File: config.mk
export PLATFORM = asap7
export DESIGN_NAME = run_controller
export DESIGN_NICKNAME = d
export VERILOG_FILES = /design/src/rtl/hp_ctrl_pkg.sv /design/src/rtl/run_controller_start_lut.sv /design/src/rtl/run_controller.sv
export SDC_FILE = /design/constraint.sdc
export NUM_CORES = 1
export LEC_CHECK = 0
export BUFFER_PORTS_ARGS = -buffer_cell BUFx2_ASAP7_75t_R
export CAP_MARGIN = 40
export CORE_ASPECT_RATIO = 0.8
export CORE_MARGIN = 1.5
export CORE_UTILIZATION = 57
export CORNER = BC
export DETAILED_ROUTE_END_ITERATION = 8
export PLACE_DENSITY_LB_ADDON = 0.05
export SLEW_MARGIN = 20
export SYNTH_ARGS = -nofsm -noshare
export SYNTH_HDL_FRONTEND = slang
export SYNTH_SLANG_ARGS = --single-unit
File: constraint.sdc
# times in ps, capacitances in fF
create_clock -name clk -period 510 [get_ports clk]
set_input_delay 25.5 -clock clk [delete_from_list [all_inputs] [get_ports clk]]
set_output_delay 25.5 -clock clk [all_outputs]
set_load 1 [all_outputs]
File: src/rtl/hp_ctrl_pkg.sv
// rtl/hp_ctrl_pkg.sv - shared run-controller types and program start table
// Constants shared between the run controller and the core's Control decoder.
package hp_ctrl_pkg;

  localparam int PC_W       = 12;
  localparam int N_PROG     = 3;
  localparam int PROG_IDX_W = 2;

  typedef enum logic [2:0] {IDLE, LOAD, RUN, DRAIN, DONE} run_state_t;

  localparam logic [PC_W-1:0] PROG_START [N_PROG] = '{12'h000, 12'h200, 12'h400};

  // Opcode Control decodes as halt; kept here so both sides agree.
  localparam logic [5:0] HALT_OPCODE = 6'h3F;

  // Out-of-range program indices fall back to program 0.
  function automatic logic [PROG_IDX_W-1:0] map_prog(input logic [PROG_IDX_W-1:0] sel,
                                                     input int nprog);
    return (int'(sel) < nprog) ? sel : '0;
  endfunction

endpackage

File: src/rtl/run_controller_start_lut.sv
// rtl/run_controller_start_lut.sv - program index to start address lookup
// Purely combinational; unknown indices resolve to the first program.
module start_lut
  import hp_ctrl_pkg::*;
(
  input  logic [PROG_IDX_W-1:0] prog_i,
  output logic [PC_W-1:0]       start_addr_o
);

  always_comb begin
    start_addr_o = PROG_START[0];
    for (int i = 0; i < N_PROG; i++) begin
      if (int'(prog_i) == i) start_addr_o = PROG_START[i];
    end
  end

endmodule

File: src/rtl/run_controller.sv
// rtl/run_controller.sv - sequences one program run: reset, PC load, run, halt, drain, done
// Optional RUN_TIMEOUT_EN adds a RUN-cycle timeout that ends the run with err set.
module run_controller
  import hp_ctrl_pkg::*;
#(
  parameter int D     = PC_W,
  parameter int NPROG = N_PROG,
  parameter int CW    = 16,
  parameter int TMO   = 4000
) (
  input  logic                  clk,
  input  logic                  reset,
  input  logic                  req,
  input  logic [PROG_IDX_W-1:0] prog_sel,
  input  logic                  halt,
  output logic                  core_rst,
  output logic                  pc_load,
  output logic [D-1:0]          start_addr,
  output logic                  run,
  output logic                  busy,
  output logic                  done,
  output logic [CW-1:0]         cyc_cnt,
  output logic                  err
);

  run_state_t            state_q, state_d;
  logic [PROG_IDX_W-1:0] prog_q, prog_d;
  logic [CW-1:0]         cnt_q, cnt_d;
  logic [CW-1:0]         cnt_inc;
  logic [PC_W-1:0]       lut_addr;

  assign cnt_inc = (&cnt_q) ? cnt_q : cnt_q + CW'(1);

`ifdef RUN_TIMEOUT_EN
  localparam logic [CW-1:0] TMO_CNT = CW'(TMO);
  logic err_q, err_d;
`endif

  start_lut u_start_lut (
    .prog_i       (prog_q),
    .start_addr_o (lut_addr)
  );

  always_ff @(posedge clk or posedge reset) begin
    if (reset) begin
      state_q <= IDLE;
      prog_q  <= '0;
      cnt_q   <= '0;
`ifdef RUN_TIMEOUT_EN
      err_q   <= 1'b0;
`endif
    end else begin
      state_q <= state_d;
      prog_q  <= prog_d;
      cnt_q   <= cnt_d;
`ifdef RUN_TIMEOUT_EN
      err_q   <= err_d;
`endif
    end
  end

  always_comb begin
    state_d = state_q;
    prog_d  = prog_q;
    cnt_d   = cnt_q;
`ifdef RUN_TIMEOUT_EN
    err_d   = err_q;
`endif
    case (state_q)
      IDLE: begin
        if (req) begin
          prog_d  = map_prog(prog_sel, NPROG);
          state_d = LOAD;
        end
      end
      LOAD: begin
        cnt_d   = '0;
`ifdef RUN_TIMEOUT_EN
        err_d   = 1'b0;
`endif
        state_d = RUN;
      end
      RUN: begin
        // The halt cycle itself is counted as a run cycle.
        cnt_d = cnt_inc;
        if (halt) begin
          state_d = DRAIN;
`ifdef RUN_TIMEOUT_EN
        end else if (cnt_inc >= TMO_CNT) begin
          err_d   = 1'b1;
          state_d = DONE;
`endif
        end
      end
      DRAIN: state_d = DONE;
      DONE: begin
        if (!req) state_d = IDLE;
      end
      default: state_d = IDLE;
    endcase
  end

  assign core_rst   = (state_q == IDLE);
  assign pc_load    = (state_q == LOAD);
  assign run        = (state_q == RUN);
  assign busy       = (state_q == LOAD) || (state_q == RUN) || (state_q == DRAIN);
  assign done       = (state_q == DONE);
  assign start_addr = D'(lut_addr);
  assign cyc_cnt    = cnt_q;
`ifdef RUN_TIMEOUT_EN
  assign err        = err_q;
`else
  assign err        = 1'b0;
`endif

endmodule

* Yosys cells after proc, flatten, opt, wreduce, memory -nomap -nowiden
Index checks and enable logic that the tools add are counted.
** Storage, ports and cells
- Flip-flop bits (word level) :: 21
- Bits in latches :: 0
- Bits in writable memories :: 0
- Bits in read-only memories :: 0
- Word-level logic and storage cells :: 32
- Memories :: 0
** Operators by class
- Add/subtract/negate cells :: 1
- Multiply operators :: 0
- Divide/modulo/power cells :: 0
- Magnitude comparators :: 1
- Equality and inequality tests :: 10
- Shift operators :: 0
- Mux-type cells :: 9
- Bitwise logic cells :: 0
- Reduce and logical (&&, ||, !) cells :: 8
** Operator list (number)
- 16-bit case mux with 2 select lines :: 1
- 16-bit by 1-bit adder with 16-bit output (second input constant) :: 1
- 16-bit two-way mux :: 1
- 16-bit AND reduction :: 1
- 3-bit case mux with 5 select lines :: 1
- 11-bit two-way mux :: 1
- 10-bit two-way mux :: 1
- 3-bit two-way mux :: 3
- 2-bit != test (second input constant) :: 4
- 3-bit by 2-bit == test with 1-bit output (second input constant) :: 2
- 2-bit == test (second input constant) :: 2
- 2-bit AND reduction :: 2
- 3-bit by 1-bit == test with 1-bit output (second input constant) :: 1
- 3-bit == test (second input constant) :: 1
- 3-bit zero test :: 1
- 3-bit AND reduction :: 1
- 1-bit logical OR :: 2
- 2-bit less-than comparator (second input constant) :: 1
- 2-bit two-way mux :: 1
- 2-bit nonzero test :: 1

* Logic depth before layout (Yosys ltp)
Gate-level depths: netlist of run 1.
- Depth in word-level cells :: 3
- Depth in mapped cells :: 8
- Depth with buffers taken out :: 6

* Hierarchy
A second synthesis of run 1 with hierarchy kept.
** Second synthesis, totals
- Cells, all modules :: 152
- Area total of the unflattened synthesis :: 20.193 um^2
** Modules (own cells, without submodules)
- run_controller :: instances 1, cells an instance 138, area each 19.129 um^2
- start_lut :: instances 1, cells an instance 14, area each 1.064 um^2

* Worst setup path before layout of run 1
OpenSTA, ideal clock, no wires.
- Kind :: register -> register
- From :: reg cnt_q[6] (netlist: cyc_cnt[6])
- To :: reg cnt_q[3] (netlist: cyc_cnt[3])
- Arrival time :: 186.8 ps
- Slack :: 308.5 ps
- Stages on the path, launching flop included :: 8
- Path buffers :: 2
- Clock period less this slack :: 201.5 ps
- Cells stage by stage :: DFFASRHQNx1 OR5x1 OR3x1 BUFx6f OAI21x1 BUFx6f AO22x2 OA21x2
** Between the ends
- Longest elaborated chain between the ends :: 3
** RTL lines
- start: declaration :: RTL line run_controller.sv:28 : logic [CW-1:0] cnt_q, cnt_d;
- start signal: assignment :: RTL line run_controller.sv:55 : cnt_q <= cnt_d;
- 16-bit AND reduction :: RTL line run_controller.sv:32 : assign cnt_inc = (&cnt_q) ? cnt_q : cnt_q + CW'(1);
- 2-bit != test (no line)
- 2-bit AND reduction (no line)
No other way between the ends.
A chain may end at the register's enable or synchronous reset.

* Worst setup path in the final report of run 1
- From :: reg cnt_q[8] (netlist: cyc_cnt[8])
- To :: reg cnt_q[9] (netlist: cyc_cnt[9])
** Between the ends
- Longest elaborated chain between the ends :: 3
- Elaborated cells on any way between the ends :: 6
- Those cells by class :: add/sub: 1; eq/ne: 1; mux: 2; reduce/logical: 2
** RTL lines (RTL line)
- 16-bit by 1-bit adder with 16-bit output or 16-bit AND reduction (tied branches) :: run_controller.sv:32
- 16-bit two-way mux or 2-bit != test (tied branches)
- 16-bit case mux with 2 select lines or 2-bit AND reduction (tied branches)
Parallel ways exist; a longest one is shown, timed or not. The select of a mux whose other input is x is not followed.

==> results.ini, run 1 <==
[cells_and_area]
area_growth_pct = 16.2
mostFrequentLayoutCell = BUFx2
drive_gt1_share_pct = 32.5
diodes = 0
nets = 204
final_cell_mix = 32 x BUFx2, 24 x INVx1, 21 x DFFASRHQNx1, 21 x TIEHIx1
fin_area_um2 = 22.7

[die]
pin_count = 40
die_area_um2 = 78.6
die_w_um = 9.54
chipHeight_um = 8.23
core_area_um2 = 31.5
rows = 18
initial_utilization_pct = 62.0

[clocking]
cts_hold_buf = 0
ctsHtreeMaxLevel = 1
tritoncts = done
cts_setup_buffers = 0
cts_root_buffer = BUFx2
clock-sinks = 21
worstSkewPairLatency_ps = 35
clk_path_buf_depth = 2
cts_resized = 0
numCtsBuffers = 3
clk_pin_slew_worst_paths_ps = 25

[timing]
fin_crit_ps = 251
slew_viol_final = 0
finalSetupTns_ps = 0
setup_viol = 0
fmax_mhz = 3990
grt_setup_unrepaired = false
hold_viol = 0
worst_slew_margin_rel_pct = 60.4
tightest_slew_ps = 127
fin_crit_sh_pct = 49.2
fin_skew_ps = 2.98

[synth]
yosys-top-cells-area = DFFASRHQNx1 41%, OAI21x1 6.6%, OA21x2 5.8%
synthArstFlopShare_pct = 100
synth_area_per_cell_um2 = 0.129
synth_flop_cell = DFFASRHQNx1
synth_top_cell_by_area = DFFASRHQNx1
synth_cell_types = 30
yosysSeqAreaShare_pct = 40.8
synthCells = 151
synth_warnings = 1
synth-seq-cells = 21
syn_area_um2 = 19.5
yosysTopAreaCellShare_pct = 40.8

[placement]
place_congestion = 0.547
dpl.hpwl_um = 303
port_buffers = 28
placed_area_um2 = 22.4

[routing]
drcViolationCount = 0
vias = 1441
drt_iter0_drc = 20
wl_per_cell_um = 1.62
dr.pass1.iters = 2
m3_length_um = 168
dr_wl_m4_um = 55
avgViaCountPerCell = 6.18
wl_um = 378
wl_m2_um = 138
detail-route-antenna-nets = 0

[global_route]
grt_pass1_wl_um = 619
grt_pass1_vias = 1327
overflow = 0
track_usage_pct = 6.13
grt_max_degree = 22

[critical_path]
path_cells = OR4x1, OR3x1, OAI21x1, AND2x2, AO221x2
start_kind = register
crit_required_ps = 534
critPathKind = reg2reg
cp.arrival_ps = 275
max_stage_delay_ps = 71
slowest_stage = DFFASRHQNx1
crit_family = simple AND/OR/NAND/NOR gates
path_max_fanout = 12
cp-end-kind = register
crit_buf_inv = 0

[pwr]
p_leak_nw = 10.9
power.density_nw_per_um2 = 10000
ir_drop_uv = 2750

[job]
maxCapViolations = 0

[outcome]
status = finished clean

[min_path]
min_path_type = in2reg

## registers in the layout (all words and copies together) (netlist names)
signal / flops
cyc_cnt: 16
prog_q: 2
state_q: 3
## synth_stat cells, types with 2 or more instances
library cell / n
OR3x1: 5
AND3x1: 9
AO21x1: 11
NOR2x1: 6
NAND2x1: 4
DFFASRHQNx1: 21
OR4x1: 3
BUFx2: 11
OR2x2: 4
INVx1: 24
OAI21x1: 11
OR3x2: 2
BUFx6f: 5
AND2x2: 6
OR4x2: 2
OR5x1: 3
OA21x2: 11
## cell type report
class	instances	area (um^2)
clock buffers	4	0.292
fillers	176	8.81
inverters	25	1.15
multi-input cells	87	8.79
flip-flops and latches	21	7.96
well taps	36	1.05
tie cells	32	1.40
repair buffers	28	2.04
## kinds of logic after synthesis
kind of cell / share of synthesized area, %
buffers and inverters: 13.7
DFF: 40.8
AOI/OAI and AO/OA: 22.7
other: 0.448
and+or+nand+nor: 22.3
## final timing paths
kind / startpoint / end / slack, ps / cells past startpoint
setup reg to reg: cyc_cnt[8]$_DFFE_PP0P_ / cyc_cnt[9]$_DFFE_PP0P_ / 259 / 5
max in group asynchronous: reset / cyc_cnt[13]$_DFFE_PP0P_ / 472 / 2
hold reg to reg: prog_q[1]$_DFFE_PP0P_ / prog_q[1]$_DFFE_PP0P_ / 42 / 1
setup / recovery: cyc_cnt[8]$_DFFE_PP0P_ / cyc_cnt[9]$_DFFE_PP0P_ / 259 / 5
hold / removal: req / state_q[2]$_DFFE_PP0P_ / 3 / 2
min in group asynchronous: reset / cyc_cnt[9]$_DFFE_PP0P_ / 19 / 2
## power breakdown
group          switching [mW]  internal, mW
Combinational          0.0710        0.0563
Clock                  0.0184        0.0105
Sequential             0.0131        0.0575
Total                   0.103         0.124
## routing by layer
| metal | GRT usage [%] | share of wire (%) | up-vias |
|---|---|---|---|
| M3 | 11.2 | 44 | 107 |
| M1 | - | - | 556 |
| M7 | 0 | 0 | - |
| M2 | 13.7 | 37 | 757 |
| M6 | 0 | 0 | 0 |
| M4 | 3.59 | 15 | 21 |
| M5 | 1.74 | 4.2 | 0 |
## metrics by stage
| stage | utilization, % | power (mW) | worst slack, ps | std cells | hold slack [ps] |
|---|---|---|---|---|---|
| final | 72.0 | 0.227 | 259 | 233 | 3.45 |
| after global routing | 72.0 | 0.237 | 252 | 233 | 2.23 |
| after CTS | 72.0 | 0.228 | 260 | 233 | 2.49 |
| after detailed placement | 71.1 | 0.200 | 263 | 229 | 41.7 |
| after global placement | 71.1 | 0.198 | 267 | 229 | 40.6 |
| after floorplan | - | 0.181 | 308 | 181 | 28.4 |
(Power assumes the default switching activity.)
==> run 2: changes to the inputs <==
--- a/config.mk
+++ b/config.mk
@@ -5,11 +5,12 @@
 export SDC_FILE = /design/constraint.sdc
 export NUM_CORES = 1
 export LEC_CHECK = 0
+export ABC_AREA = 1
 export BUFFER_PORTS_ARGS = -buffer_cell BUFx2_ASAP7_75t_R
 export CAP_MARGIN = 40
 export CORE_ASPECT_RATIO = 0.8
 export CORE_MARGIN = 1.5
-export CORE_UTILIZATION = 57
+export CORE_UTILIZATION = 55
 export CORNER = BC
 export DETAILED_ROUTE_END_ITERATION = 8
 export PLACE_DENSITY_LB_ADDON = 0.05
==> constraint.sdc (replaced) <==
# times in ps, capacitances in fF
create_clock -name clk -period 240 [get_ports clk]
set_input_delay 12 -clock clk [delete_from_list [all_inputs] [get_ports clk]]
set_output_delay 12 -clock clk [all_outputs]
set_load 1 [all_outputs]
==> run 2 against run 1 <==
  * Design area rose by 22%
  * Hold slack got worse by 0.14 ps
  * Register-to-register slack lost 240 ps
  * Critical path depth grew 3
  * Count of clock-buffer cells in the layout did not move
  * Clock power rose by 120%
  * First-iteration DRC count rose by 35%
  * Die area is 16% higher
  * Final cell count up 28%
  * Sequential share of layout area decreased by 6.4 points
  * Synthesized cell count is 33% higher
  * Clock skew barely moved
  * Critical endpoint is now state_q[0]$_DFFE_PP0P_
  * Largest power group unchanged
==> results.ini, run 2 <==
[synth]
synth_flop_cell = DFFASRHQNx1  ; unchanged
synthCells = 201  ; was 151
synth_area_per_cell_um2 = 0.117  ; was 0.129 um^2
synthArstFlopShare_pct = 100  ; unchanged
synth_warnings = 1  ; unchanged
yosys-top-cells-area = DFFASRHQNx1 34%, NAND2x1 15%, NOR2x1 12%  ; was DFFASRHQNx1 41%, OAI21x1 6.6%, OA21x2 5.8%
yosysTopAreaCellShare_pct = 33.8  ; was 40.8%
synth.most_common_cell = NAND2x1  ; was INVx1
synth.top_cells.by_count = 41 x NAND2x1, 32 x NOR2x1, 30 x INVx1  ; was 24 x INVx1, 21 x DFFASRHQNx1
syn_area_um2 = 23.5  ; was 19.5 um^2
synth_top_cell_by_area = DFFASRHQNx1  ; unchanged
yosysSeqAreaShare_pct = 33.8  ; was 40.8%
synth_cell_types = 25  ; was 30
synth-seq-cells = 21  ; unchanged

[cells_and_area]
multi_input_area_um2 = 12.5  ; was 8.79 um^2
mostFrequentLayoutCell = NAND2x1  ; was BUFx2
seqCellArea_um2 = 7.96  ; unchanged
largest_reg_flops = 16  ; unchanged
final_cell_mix = 41 x NAND2x1, 38 x BUFx2, 32 x NOR2x1  ; was 32 x BUFx2, 24 x INVx1, 21 x DFFASRHQNx1, 21 x TIEHIx1
fillers = 278  ; was 176
diodes = 0  ; unchanged
area_growth_pct = 18.0  ; was 16.2%
nets = 263  ; was 204
fin_area_um2 = 27.8  ; was 22.7 um^2
drive_gt1_share_pct = 25.0  ; was 32.5%
final_util_pct = 67.2  ; was 72.0%

[clocking]
clock-sinks = 21  ; unchanged
tritoncts = done  ; unchanged
ctsHtreeMaxLevel = 1  ; unchanged
clk_path_buf_depth = 2  ; unchanged
worstSkewPairLatency_ps = 35  ; about the same
cts_root_buffer = BUFx2  ; unchanged
cts_setup_buffers = 0  ; unchanged
numCtsBuffers = 3  ; unchanged
cts_resized = 0  ; unchanged
cts_hold_buf = 6  ; was 0
clk_pin_slew_worst_paths_ps = 26  ; was 25 ps

[die]
rows = 21  ; was 18
initial_utilization_pct = 56.9  ; was 62.0%
chipHeight_um = 8.85  ; was 8.23 um
die_w_um = 10.3  ; was 9.54 um
core_area_um2 = 41.3  ; was 31.5 um^2
pin_count = 40  ; unchanged
die_area_um2 = 91.2  ; was 78.6 um^2

[timing]
fin_crit_ps = 217  ; was 251 ps
hold_viol = 0  ; unchanged
fin_skew_ps = 2.93  ; was 2.98 ps
fmax_mhz = 4600  ; was 3990 MHz
finalSetupTns_ps = 0  ; unchanged
holdWs_ps = 3.31  ; was 3.45 ps
setup_viol = 0  ; unchanged
grt_setup_unrepaired = false  ; unchanged
worst_slack_ps = 22.7  ; was 259 ps
fin_crit_sh_pct = 90.5  ; was 49.2%
tightest_slew_ps = 133  ; was 127 ps
worst_slew_margin_rel_pct = 58.5  ; was 60.4%
slew_viol_final = 0  ; unchanged

[routing]
dr.pass1.iters = 4  ; was 2
vias = 1639  ; was 1441
drt_iter0_drc = 27  ; was 20
wl_per_cell_um = 1.44  ; was 1.62 um
detail-route-antenna-nets = 0  ; unchanged
drcViolationCount = 0  ; unchanged
avgViaCountPerCell = 5.50  ; was 6.18
wl_um = 429  ; was 378 um

[pwr]
ir_drop_uv = 7400  ; was 2750 uV
p_leak_nw = 13.0  ; was 10.9 nW
power.density_nw_per_um2 = 18400  ; was 10000 nW/um^2

[critical_path]
path_max_fanout = 12  ; unchanged
crit_required_ps = 263  ; was 534 ps
cp-end-kind = register  ; unchanged
cp.arrival_ps = 240  ; was 275 ps
start_kind = register  ; unchanged
critPathKind = reg2reg  ; unchanged

[global_route]
grt_pass1_wl_um = 723  ; was 619 um
overflow = 0  ; unchanged
track_usage_pct = 6.04  ; was 6.13%
grt_max_degree = 22  ; unchanged
grt_pass1_vias = 1550  ; was 1327

[placement]
port_buffers = 28  ; unchanged
place_congestion = 0.516  ; was 0.547
dpl.hpwl_um = 350  ; was 303 um
pre_cts_ws_ps = 35.3  ; was 263 ps
placed_area_um2 = 27.0  ; was 22.4 um^2

[job]
maxCapViolations = 0  ; unchanged

[min_path]
min_path_type = in2reg  ; unchanged

[outcome]
status = finished clean  ; unchanged

[run 2: cell types whose count changed in the layout (fill, tap and decap cells not counted), moves of 4 or more]
cell,change
NAND2x1,+37
NOR2x1,+26
OA21x2,-10
AO21x1,-8
BUFx2,+6
INVx1,+6
AND3x1,-5
AOI21x1,+5
BUFx3,+4
INVx2,+4
OR2x2,-4
OR3x1,-4
[run 2: metal layers]
layer,GRT usage [%],up-vias,wire [um]
M1,-,670,-
M2,13.7,861,177
M3,10.9,84,191
M4,3.17,24,41
M5,1.91,0,19
M6,0,0,0
M7,0,-,0
[run 2: area by class of cell]
type / instances / area share (%)
multi-input cells: 127 / 45.1
well taps: 42 / 4.41
inverters: 34 / 5.57
flip-flops and latches: 21 / 28.7
clock buffers: 4 / 1.05
tie cells: 32 / 5.04
repair buffers: 38 / 10.2
[run 2: path summary, 6_finish.rpt]
path                                        start                     end  slack, ps  depth (start not counted)
min in group asynchronous                   reset   prog_q[0]$_DFFE_PP0P_          5                          2
setup / recovery           state_q[2]$_DFFE_PP0P_  state_q[0]$_DFFE_PP0P_         23                          8
hold reg to reg            cyc_cnt[7]$_DFFE_PP0P_  cyc_cnt[7]$_DFFE_PP0P_         45                          1
setup reg to reg           state_q[2]$_DFFE_PP0P_  state_q[0]$_DFFE_PP0P_         23                          8
max in group asynchronous                   reset  cyc_cnt[0]$_DFFE_PP0P_        212                          2
hold / removal                                req  state_q[2]$_DFFE_PP0P_          3                          3
[run 2: cells by family after synthesis]
| family | synth area share (%) |
|---|---|
| other | 0.372 |
| and+or+nand+nor | 40.3 |
| AOI/OAI and AO/OA | 12.2 |
| DFF | 33.8 |
| buffers and inverters | 12.6 |
| xor gates and xnor gates | 0.682 |
[run 2: stage by stage]
step	total power, mW	std cells
global placement	0.444	288
CTS	0.515	298
finish	0.510	298
global route	0.533	298
floorplan	0.384	231
detailed placement	0.446	288
[run 2: critical path, cell delays in order, from the launching register on]
cell	delay, ps
DFFASRHQNx1	60
NAND2x2	26
NOR2x1	15
BUFx3	30
INVx1	23
OAI21x1	9
BUFx2	15
AOI211x1	9
BUFx2	15
[run 2: report_power, final]
| group | total [mW] | switching [mW] | internal, mW |
|---|---|---|---|
| registers | 0.163 | 0.0370 | 0.126 |
| logic | 0.285 | 0.173 | 0.112 |
| clock network | 0.0624 | 0.0401 | 0.0224 |
